`config.mk`:
```
export PLATFORM = ihp-sg13g2
export DESIGN_NAME = serial_flag_alu
export DESIGN_NICKNAME = d
export VERILOG_FILES = /design/src/rtl/serial_flag_alu.sv
export SDC_FILE = /design/constraint.sdc
export NUM_CORES = 1
export LEC_CHECK = 0
export ABC_AREA = 1
export ABC_CLOCK_PERIOD_IN_PS = 1400
export BUFFER_PORTS_ARGS = -buffer_cell sg13g2_buf_1
export CORE_ASPECT_RATIO = 0.7
export CORE_MARGIN = 30
export CORE_UTILIZATION = 45
export CTS_CLUSTER_SIZE = 7
export DETAILED_ROUTE_END_ITERATION = 16
export GPL_TIMING_DRIVEN = 0
export MAX_ROUTING_LAYER = Metal4
export PLACE_DENSITY = 0.74
export REMOVE_ABC_BUFFERS = 1
export SLEW_MARGIN = 5
export SYNTH_ARGS = -nofsm -noshare
export SYNTH_HDL_FRONTEND = slang
export SYNTH_SLANG_ARGS = --single-unit
```
`constraint.sdc`:
```
create_clock -name clk -period 1.4 [get_ports clk]
set_clock_uncertainty 0.15 [all_clocks]
set_input_delay 0.14 -clock clk [delete_from_list [all_inputs] [get_ports clk]]
set_output_delay 0.14 -clock clk [all_outputs]
set_load 0.05 [all_outputs]
```
`src/rtl/serial_flag_alu.sv`:
```
// serial_flag_alu: multi-cycle add/subtract (CHUNK bits per cycle) producing result and Z/N/V flags.
// Optional `CMP_CARRY_EN adds output c, the carry-out of the MSB (1 = no borrow on subtract).
module serial_flag_alu #(
  parameter int WIDTH = 32,
  parameter int CHUNK = 8
) (
  input  logic             clk,
  input  logic             rst_n,
  input  logic             start,
  input  logic             sub,
  input  logic [WIDTH-1:0] a,
  input  logic [WIDTH-1:0] b,
  output logic             busy,
  output logic             done,
  output logic [WIDTH-1:0] result,
  output logic             z,
  output logic             n,
  output logic             v
`ifdef CMP_CARRY_EN
  ,
  output logic             c
`endif
);

  localparam int NCH   = WIDTH / CHUNK;
  localparam int CNT_W = (NCH > 1) ? $clog2(NCH) : 1;
  localparam logic [CNT_W-1:0] LAST = CNT_W'(NCH - 1);

  typedef enum logic [1:0] {S_IDLE, S_RUN, S_DONE} state_t;

  state_t           r_state;
  state_t           w_next;
  logic [CNT_W-1:0] r_cnt;
  logic [WIDTH-1:0] r_a;
  logic [WIDTH-1:0] r_b;
  logic [WIDTH-1:0] r_acc;
  logic             r_carry;
  logic [WIDTH-1:0] r_result;
  logic             r_z;
  logic             r_n;
  logic             r_v;
  logic [CHUNK:0]   w_sum;
  logic             w_cin_msb;
  logic [WIDTH-1:0] w_shift;
  logic             w_accept;
  logic             w_last;

  assign w_accept  = start && (r_state != S_RUN);
  assign w_last    = (r_state == S_RUN) && (r_cnt == LAST);
  assign w_sum     = {1'b0, r_a[CHUNK-1:0]} + {1'b0, r_b[CHUNK-1:0]} + {{CHUNK{1'b0}}, r_carry};
  // Carry into the chunk MSB recovered from the sum bit and the two operand bits.
  assign w_cin_msb = w_sum[CHUNK-1] ^ r_a[CHUNK-1] ^ r_b[CHUNK-1];
  assign w_shift   = (r_acc >> CHUNK) | (WIDTH'(w_sum[CHUNK-1:0]) << (WIDTH - CHUNK));

  // State register
  always_ff @(posedge clk or negedge rst_n) begin
    if (!rst_n) r_state <= S_IDLE;
    else        r_state <= w_next;
  end

  // Next-state logic
  always_comb begin
    w_next = r_state;
    case (r_state)
      S_IDLE:  w_next = start  ? S_RUN  : S_IDLE;
      S_RUN:   w_next = w_last ? S_DONE : S_RUN;
      S_DONE:  w_next = start  ? S_RUN  : S_IDLE;
      default: w_next = S_IDLE;
    endcase
  end

  // Output decode
  always_comb begin
    busy = (r_state == S_RUN);
    done = (r_state == S_DONE);
  end

  // Operand shift registers need no reset: they are always loaded on an accepted start.
  always_ff @(posedge clk) begin
    if (w_accept) begin
      r_a     <= a;
      r_b     <= sub ? ~b : b;
      r_carry <= sub;
    end else if (r_state == S_RUN) begin
      r_a     <= r_a >> CHUNK;
      r_b     <= r_b >> CHUNK;
      r_carry <= w_sum[CHUNK];
      r_acc   <= w_shift;
    end
  end

  always_ff @(posedge clk or negedge rst_n) begin
    if (!rst_n) begin
      r_cnt    <= '0;
      r_result <= '0;
      r_z      <= 1'b0;
      r_n      <= 1'b0;
      r_v      <= 1'b0;
    end else begin
      if (w_accept)                  r_cnt <= '0;
      else if (r_state == S_RUN)     r_cnt <= r_cnt + 1'b1;
      if (w_last) begin
        r_result <= w_shift;
        r_z      <= (w_shift == '0);
        r_n      <= w_shift[WIDTH-1];
        r_v      <= w_cin_msb ^ w_sum[CHUNK];
      end
    end
  end

`ifdef CMP_CARRY_EN
  logic r_c;
  always_ff @(posedge clk or negedge rst_n) begin
    if (!rst_n)      r_c <= 1'b0;
    else if (w_last) r_c <= w_sum[CHUNK];
  end
  assign c = r_c;
`endif

  assign result = r_result;
  assign z      = r_z;
  assign n      = r_n;
  assign v      = r_v;

endmodule

```
==> results of run 1 <==
## routing by layer
metal / wire length, µm / vias up / part of all wire, % / track usage, %
Metal5: 0 / - / 0 / -
Metal2: 13710 / 2229 / 55 / 17.67
Metal1: - / 2843 / - / -
Metal3: 10620 / 65 / 43 / 11.29
Metal4: 395 / 0 / 1.6 / 0
## critical path: stages, from the launching register on
cell and delay, ns:
dfrbpq_2 0.18, nor2b_2 0.13, buf_8 0.10, buf_16 0.07, nand3_1 0.14, buf_4 0.13
buf_8 0.07, nor2_2 0.06, nand3_1 0.07, nor2_1 0.07, nand3_1 0.10, nor3_2 0.11
nand2b_2 0.07, nor2_2 0.07, nor2b_2 0.13, nand2_2 0.06, nand2_2 0.03
## what timing repair did
item | CTS | global route
pin swaps | 28 | 12
setup buffers | 58 | 24
hold endpoints to repair | 69 | 0
endpoints found under the setup margin | 114 | 120
hold buffers | 66 | 0
resized for setup | 170 | 47
## cell type report
type	count	area, µm²
inverter	44	257.6
fill	1044	7027
timing repair buffer	277	3912
sequential	127	6229
clock inverter	1	5.443
tie	89	645.9
multi-input combinational	442	4046
clock buffer	49	1504
## registers in the layout (all words and copies together), names as in the netlist, 2 cells and up
name and flops:
r_cnt 2, r_b 32, r_acc 24, r_state 2
result 31, r_a 32
## cells by family (layout without fill, tap and decap cells)
logic type,count (synthesis),after routing,share of synthesized area (%)
AND/OR/NAND/NOR,321,321,23.70
flip-flops,127,127,58.06
buffers and inverters,82,371,4.893
AO/OA/AOI/OAI,68,68,5.825
XOR/XNOR,45,45,6.095
multiplexers,8,8,1.355
other,1,89,0.06773
## worst min path at each step
| stage | start | end | slack (ns) | cells past startpoint |
|---|---|---|---|---|
| floorplan | rst_n | n | 0.09 | 0 |
| global placement | result[1] | result[1] | 0.13 | 2 |
| detailed placement | result[22] | result[22] | 0.13 | 2 |
| CTS | sub | r_b[5] | 0.10 | 5 |
| global route | sub | r_b[5] | 0.12 | 5 |
| finish | sub | r_b[5] | 0.08 | 5 |
## layout by cell type (no fill, tap or decap), drive strengths merged
cell type	n
nand4	1
nand3	56
a21oi	8
inv	45
dlygate4sd3	66
tiehi	89
xor2	43
nor2	13
nor3	3
buf	260
mux2	8
nand2b	1
xnor2	2
a21o	2
nor2b	5
o21ai	58
dfrbpq	127
nand2	237
nor4	5
## power breakdown
part / internal (µW) / switching (µW)
clock network: 3380 / 1340
logic: 2910 / 3250
registers: 7140 / 594
## per-stage QoR
stage / hold WS (ns) / std cells / instance area (µm²) / total power [µW] / utilization, %
6_report: 0.08366 / 1029 / 16600 / 18610 / 70.26
5_1_grt: 0.1248 / 1029 / 16600 / 19520 / 70.26
4_1_cts: 0.1020 / 1022 / 16310 / 18310 / 69.03
3_5_place_dp: 0.1290 / 864 / 12250 / 11910 / 51.83
3_3_place_gp: 0.1256 / 806 / 11820 / 11420 / 50.05
2_1_floorplan: 0.08701 / 702 / 11070 / 10560 / -
==> flow_summary.json, run 1 <==
{
  "status": "finished, violations left",
  "violations": "fanout limit, setup timing",
  "yosysMostFrequentCell": "nand2_1",
  "place_congestion": 0.6452,
  "tightestPinTransition_ns": 0.2749,
  "required_ns": 1.49,
  "taps": 0,
  "rr_endpoint": "z",
  "cts_buffers": 49,
  "wl_per_cell_um": 24.03,
  "start_util_pct": 45.35,
  "hp-class": "input pin to flop",
  "clk_pin_slew_worst_paths_ns": 0.02,
  "syn_avg_cell_area_um2": 16.44,
  "row_count": 34,
  "vdd_drop_max_uv": 24120,
  "clockBufferDepth": 3,
  "ys_top_cells_by_count": "nand2_1, dfrbpq_1, o21ai_1",
  "drc": 0,
  "p_leak_uw": 0.6041,
  "cts_tree": "built",
  "max_freq_ghz": 0.5396,
  "finalMaxSlewViolations": 0,
  "area_growth_pct": 54.91,
  "crit_end": "z",
  "finalSetupViolCount": 43,
  "synth_ff_type": "dfrbpq_1",
  "viasPerCell": 4.992,
  "core_um2": 23630,
  "synth_top_area_share_pct": 58.06,
  "cp-end-kind": "flop",
  "worstSetupStartpoint": "r_state[0]",
  "r2r_cells": 16,
  "cts_root_buffer": "buf_8",
  "yosys_warnings": 1,
  "path_max_fanout": 3,
  "dp_hpwl_mm": 17.25,
  "synth-seq-area-share_pct": 58.06,
  "final_antenna_net_count": 0,
  "netlist_instances": 652,
  "num_antenna_cells": 0,
  "crit_type": "flop to flop",
  "finalCritPeriodShare_pct": 132.4,
  "worstPathArrival_ns": 1.95,
  "dr.first_iter.drc_count": 298,
  "clock_latency_ns": 0.36,
  "maxCapViolations": 0,
  "setup_ws_ns": -0.4532,
  "synth_top_area_cell": "dfrbpq_1",
  "grt-ovfl-total": 0,
  "num_vias": 5137,
  "die_area_um2": 46230,
  "nets": 1098,
  "grt_pass1_vias": 5377,
  "post-place-ws_ns": -1.179,
  "yosysUniqueCellTypes": 24,
  "final_hold_viol_count": 0,
  "period_needed_ns": 1.853,
  "layout-drive-gt1-share_pct": 15.55,
  "ctsHtreeMaxLevel": 5,
  "first_pass_iters": 6,
  "syn_area_um2": 10720,
  "wirelength_mm": 24.72,
  "ys_ff_latch": 127,
  "grt_pass1_wl_mm": 37.41,
  "synth_area_leaders": "dfrbpq_1, nand2_1, xor2_1, o21ai_1, nand3_1",
  "antenna_found_initial": 0,
  "slew_headroom_pct": 89.04,
  "reg2reg_from": "r_state[0]",
  "fanout_violations": 1,
  "top_level_ports": 105,
  "die_w_um": 244.4,
  "io_buffers": 104,
  "p_per_area_nw_per_um2": 1121,
  "clock_sinks": 127,
  "rsz0062_at_grt": "yes",
  "worstSetupStartpointType": "flop",
  "grt_max_degree": 17,
  "r2r_setup_slack_ns": -0.45,
  "die_height_um": 189.1,
  "setup_tns_ns": -3.428,
  "grtUsageTotal_pct": 9.780
}
(Power assumes the default switching activity.)
==> run 2, diff against run 1 <==
CORE_ASPECT_RATIO = 1.25   (was 0.7)
==> run 2 against run 1 <==
Net effect:
- the run still ends with fanout limit, setup timing unresolved
- clock power hardly changed
- highest routed layer unchanged
- maximum frequency is 3.3% lower
- largest cell class unchanged
- first-iteration DRC count is 11% lower
==> flow_summary.json, run 2 (synthesized netlist as in run 1, its figures left out) <==
{
  "worstPathArrival_ns": 2.02,
  "clock_latency_ns": 0.37,
  "fanout_violations": 1,
  "cts_root_buffer": "buf_8",
  "finalCritPeriodShare_pct": 136.8,
  "cts_tree": "built",
  "total_power_uw": 17630,
  "place_congestion": 0.6941,
  "drc": 0,
  "grtUsageTotal_pct": 10.27,
  "clockBufferDepth": 3,
  "antenna_found_initial": 0,
  "first_pass_iters": 4,
  "holdPathStages": 5,
  "finalSetupViolCount": 92,
  "clk_pin_slew_worst_paths_ns": 0.02,
  "layout-drive-gt1-share_pct": 12.23,
  "ctsHtreeMaxLevel": 5,
  "grt-ovfl-total": 0,
  "max_freq_ghz": 0.5220,
  "viasPerCell": 5.221,
  "post-place-ws_ns": -1.102,
  "top_level_ports": 105,
  "row_count": 45,
  "dp_hpwl_mm": 16.56,
  "hold_start": "sub",
  "tightestPinTransition_ns": 0.2743,
  "start_util_pct": 45.73,
  "die_w_um": 198.0,
  "r2r_cells": 17,
  "dr.first_iter.drc_count": 265,
  "p_per_area_nw_per_um2": 1118,
  "worstSetupStartpoint": "r_state[0]",
  "p_leak_uw": 0.6279,
  "nets": 1083,
  "grt_pass1_wl_mm": 38.75,
  "area_growth_pct": 47.09,
  "period_needed_ns": 1.916,
  "slew_headroom_pct": 89.06,
  "fin_util_pct": 67.26,
  "grt_max_degree": 17,
  "clock_sinks": 127,
  "wl_per_cell_um": 24.76,
  "num_antenna_cells": 0,
  "status": "finished, violations left",
  "finalHoldWorstSlack_ns": 0.1127,
  "reg2reg_from": "r_state[0]",
  "die_area_um2": 46050,
  "die_height_um": 232.5,
  "final_common_cell": "nand2_1",
  "cts_buffers": 49,
  "crit_type": "flop to flop",
  "taps": 0,
  "grt_pass1_vias": 5565,
  "worstSetupStartpointType": "flop",
  "rsz0062_at_grt": "yes",
  "setup_ws_ns": -0.5158,
  "hp-class": "input pin to flop",
  "setup_tns_ns": -10.48,
  "violations": "fanout limit, setup timing",
  "wirelength_mm": 25.10,
  "finalMaxSlewViolations": 0,
  "final_antenna_net_count": 0,
  "num_vias": 5294,
  "core_um2": 23430,
  "final_hold_viol_count": 0,
  "path_max_fanout": 2,
  "io_buffers": 104,
  "maxCapViolations": 0,
  "required_ns": 1.51,
  "final_cell_mix": "nand2_1, buf_1, dfrbpq_1",
  "cp-end-kind": "flop",
  "vdd_drop_max_uv": 14350
}
-- run 2: cell count changes in the layout (fill, tap and decap cells not counted), sizes merged --
| cell | delta |
|---|---|
| buf | -15 |
-- run 2: power breakdown --
| part | switching (µW) | internal (µW) |
|---|---|---|
| Combinational | 3050 | 2120 |
| Sequential | 586 | 7130 |
| Clock | 1360 | 3380 |
-- run 2: area by class of cell --
class / instances / area [µm²]
sequential: 127 / 6229
multi-input combinational: 442 / 3977
fill: 1047 / 7671
clock buffer: 49 / 1504
inverter: 44 / 274.0
clock inverter: 1 / 5.443
tie: 89 / 645.9
timing repair buffer: 262 / 3126
-- run 2: routing by layer --
metal	routed length, µm	vias to the layer above	global-route usage, %	share of wire [%]
Metal4	628	0	0.09523	2.5
Metal1	-	2811	-	-
Metal2	13940	2387	19.24	56
Metal5	0	-	-	0
Metal3	10530	96	11.22	42
-- run 2: metrics by stage --
stage,instance area [µm²],std cells
final,15760,1014
after global routing,15760,1014
after CTS,15800,1017
after detailed placement,12280,869
after global placement,11820,806
after floorplan,11070,702
-- run 2: what timing repair did --
item                                   4_1_cts  5_1_grt
pin swaps                                   10        6
gates resized for setup                    112       13
hold buffers                                66        0
endpoints found under the hold margin       69        0
setup buffers                               35        5
setup endpoints to repair                  114      117
-- run 2: path summary, 6_finish.rpt --
path,endpoint,slack [ns]
setup / recovery,z,-0.52
hold / removal,r_b[6],0.11
setup reg to reg,z,-0.52
hold reg to reg,result[6],0.13
max in group asynchronous,result[29],0.15
min in group asynchronous,result[7],0.34
-- run 2: critical path, stage by stage (launching register included) --
cell      delay (ns)
dfrbpq_2        0.18
nor2b_2         0.13
buf_8           0.10
buf_16          0.07
buf_16          0.06
nand3_1         0.10
buf_2           0.13
buf_8           0.08
nor2_2          0.05
nand3_1         0.12
nor2_2          0.10
nand3_1         0.11
nor3_2          0.10
nand2b_2        0.07
nor2_2          0.06
nor2b_2         0.12
nand2_2         0.05
nand2_2         0.03
==> run 3, diff against run 2 <==
CORE_MARGIN = not set   (was 30)
==> run 3 against run 2 <==
Net effect:
- the flow still finishes with violations (fanout limit, setup timing)
- power is 2.1% lower
- sequential power hardly changed
- via count is 0.81% lower
- combinational power is 6.8% lower
- critical path type unchanged
- critical endpoint unchanged
- largest power group unchanged
==> flow_summary.json, run 3 (synthesized netlist as in run 1, its figures left out) <==
{
  "r2r_setup_slack_ns": -0.37,
  "max_freq_ghz": 0.5646,
  "grt_busiest_layer": "Metal2",
  "slew_headroom_pct": 89.80,
  "reg2reg_from": "r_state[0]",
  "die_height_um": 207.5,
  "fin_util_pct": 66.04,
  "fanout_violations": 1,
  "wl_per_cell_um": 23.03,
  "cts_root_buffer": "buf_8",
  "rr_endpoint": "z",
  "setup_ws_ns": -0.3711,
  "row_count": 45,
  "dr.first_iter.drc_count": 232,
  "wl_metal2_mm": 12.77,
  "clk_pin_slew_worst_paths_ns": 0.02,
  "wirelength_mm": 23.24,
  "instances_no_fill": 1009,
  "drc": 0,
  "finalMaxSlewViolations": 0,
  "num_vias": 5251,
  "ff_latch_area_um2": 6229,
  "dr_wl_metal3_mm": 9.383,
  "gr-usage-metal3_pct": 12.66,
  "crit_path_top_delay_cell": "dfrbpq_2",
  "period_needed_ns": 1.771,
  "hp-class": "input pin to flop",
  "crit_end": "z",
  "wl_metal4_mm": 1.086,
  "dp.cells": 867,
  "area_growth_pct": 44.41,
  "top_level_ports": 105,
  "worstSetupStartpoint": "r_state[0]",
  "ctsHtreeMaxLevel": 5,
  "p_leak_uw": 0.6350,
  "antenna_found_initial": 0,
  "clock_latency_ns": 0.36,
  "worstSetupStartpointType": "flop",
  "r2r_cells": 15,
  "rsz0062_at_grt": "yes",
  "critical_path_buf_inv_count": 3,
  "grt-ovfl-total": 0,
  "start_util_pct": 45.73,
  "vdd_drop_max_uv": 17630,
  "finalSetupViolCount": 12,
  "grt_pass1_vias": 5492,
  "multi_input_area_um2": 3981,
  "clockBufferDepth": 3,
  "grt_pass1_wl_mm": 36.63,
  "metal2_usage_pct": 23.94,
  "layout-drive-gt1-share_pct": 11.69,
  "cp_top_family": "simple AND/OR/NAND/NOR gates",
  "cp.depth": 15,
  "viasPerCell": 5.204,
  "status": "finished, violations left",
  "fillCellCount": 1066,
  "worstPathArrival_ns": 1.86,
  "grt_max_degree": 17,
  "violations": "fanout limit, setup timing",
  "maxCapViolations": 0,
  "first_pass_iters": 4,
  "required_ns": 1.49,
  "clock_sinks": 127,
  "final_cell_mix": "nand2_1, buf_1, dfrbpq_1",
  "final_hold_viol_count": 0,
  "taps": 0,
  "core_um2": 23430,
  "crit_type": "flop to flop",
  "die_area_um2": 35910,
  "use_metal4_pct": 0.7216,
  "num_antenna_cells": 0,
  "io_buffers": 104,
  "cts_buffers": 49,
  "finalHoldWorstSlack_ns": 0.07724,
  "finalCritPeriodShare_pct": 126.5,
  "die_w_um": 173.0,
  "dp_hpwl_mm": 15.04,
  "final_common_cell": "nand2_1",
  "p_per_area_nw_per_um2": 1115,
  "place_congestion": 0.7005,
  "final_antenna_net_count": 0,
  "cts_tree": "built",
  "cp-end-kind": "flop",
  "cp_slowest_stage_delay_ns": 0.18,
  "nets": 1078,
  "tightestPinTransition_ns": 0.2557,
  "path_max_fanout": 4,
  "grtUsageTotal_pct": 12.46,
  "crit_path_cell_trace": "nor2b_2 > buf_8 > nand3_1 > buf_2 > buf_8 > nor2_2 > nand3_1 > nor2_2 > nand3_1 > nor3_2 > nand2b_2 > nor2_2 > nor2b_2 > nand2_2 > nand2_2"
}
run 3: cell count changes in the layout (fill, tap and decap cells not counted), sizes merged:
| cell | delta |
|---|---|
| buf | -5 |
run 3: what timing repair did:
action / CTS / global route
resized for setup: 68 / 25
endpoints found under the hold margin: 69 / 0
cloned: 0 / 0
pin swaps: 12 / 10
setup buffers: 27 / 7
endpoints found under the setup margin: 113 / 90
hold buffers: 66 / 0
run 3: final cells by class:
class	instances	share of cell area, %
flip-flops and latches	127	40.25
multi-input cells	442	25.72
repair buffers	257	18.38
clock buffers	49	9.720
tie cells	89	4.174
inverters	44	1.712
clock inverters	1	0.03517
run 3: power breakdown:
| group | internal [µW] | switching (µW) | total (µW) |
|---|---|---|---|
| Sequential | 7130 | 590 | 7730 |
| Clock | 3380 | 1340 | 4720 |
| Combinational | 1880 | 2930 | 4810 |
| Total | 12400 | 4860 | 17300 |
run 3: routing by layer:
metal   part of all wire, %  up-vias
Metal5                    0        -
Metal4                  4.7        0
Metal3                   40      154
Metal2                   55     2282
Metal1                    -     2815
run 3: stage by stage:
| stage | worst slack [ns] | power (µW) | cell area [µm²] | TNS (ns) |
|---|---|---|---|---|
| 6_report | -0.3711 | 17250 | 15480 | -1.490 |
| 5_1_grt | -0.4918 | 18110 | 15480 | -3.844 |
| 4_1_cts | -0.3777 | 17160 | 15340 | -1.843 |
| 3_5_place_dp | -0.9718 | 11810 | 12270 | -43.59 |
| 3_3_place_gp | -4.138 | 11420 | 11820 | -337.81 |
| 2_1_floorplan | -2.636 | 10560 | 11070 | -199.52 |
run 3: worst min-delay path by stage:
stage               slack (ns)  startpoint  depth (start not counted)        end
floorplan                 0.09       rst_n                          0          n
global placement          0.13   result[1]                          2  result[1]
detailed placement        0.13   result[9]                          2  result[9]
CTS                       0.04         sub                          5    r_b[28]
global route              0.09         sub                          5    r_b[28]
finish                    0.08         sub                          5    r_b[28]
run 3: worst reg2reg max path: cells and delay by family, from the launching register on:
family | cells | stage delay (ns)
AND/OR/NAND/NOR | 12 | 1.03
flip-flops | 1 | 0.18
buffers and inverters | 3 | 0.29
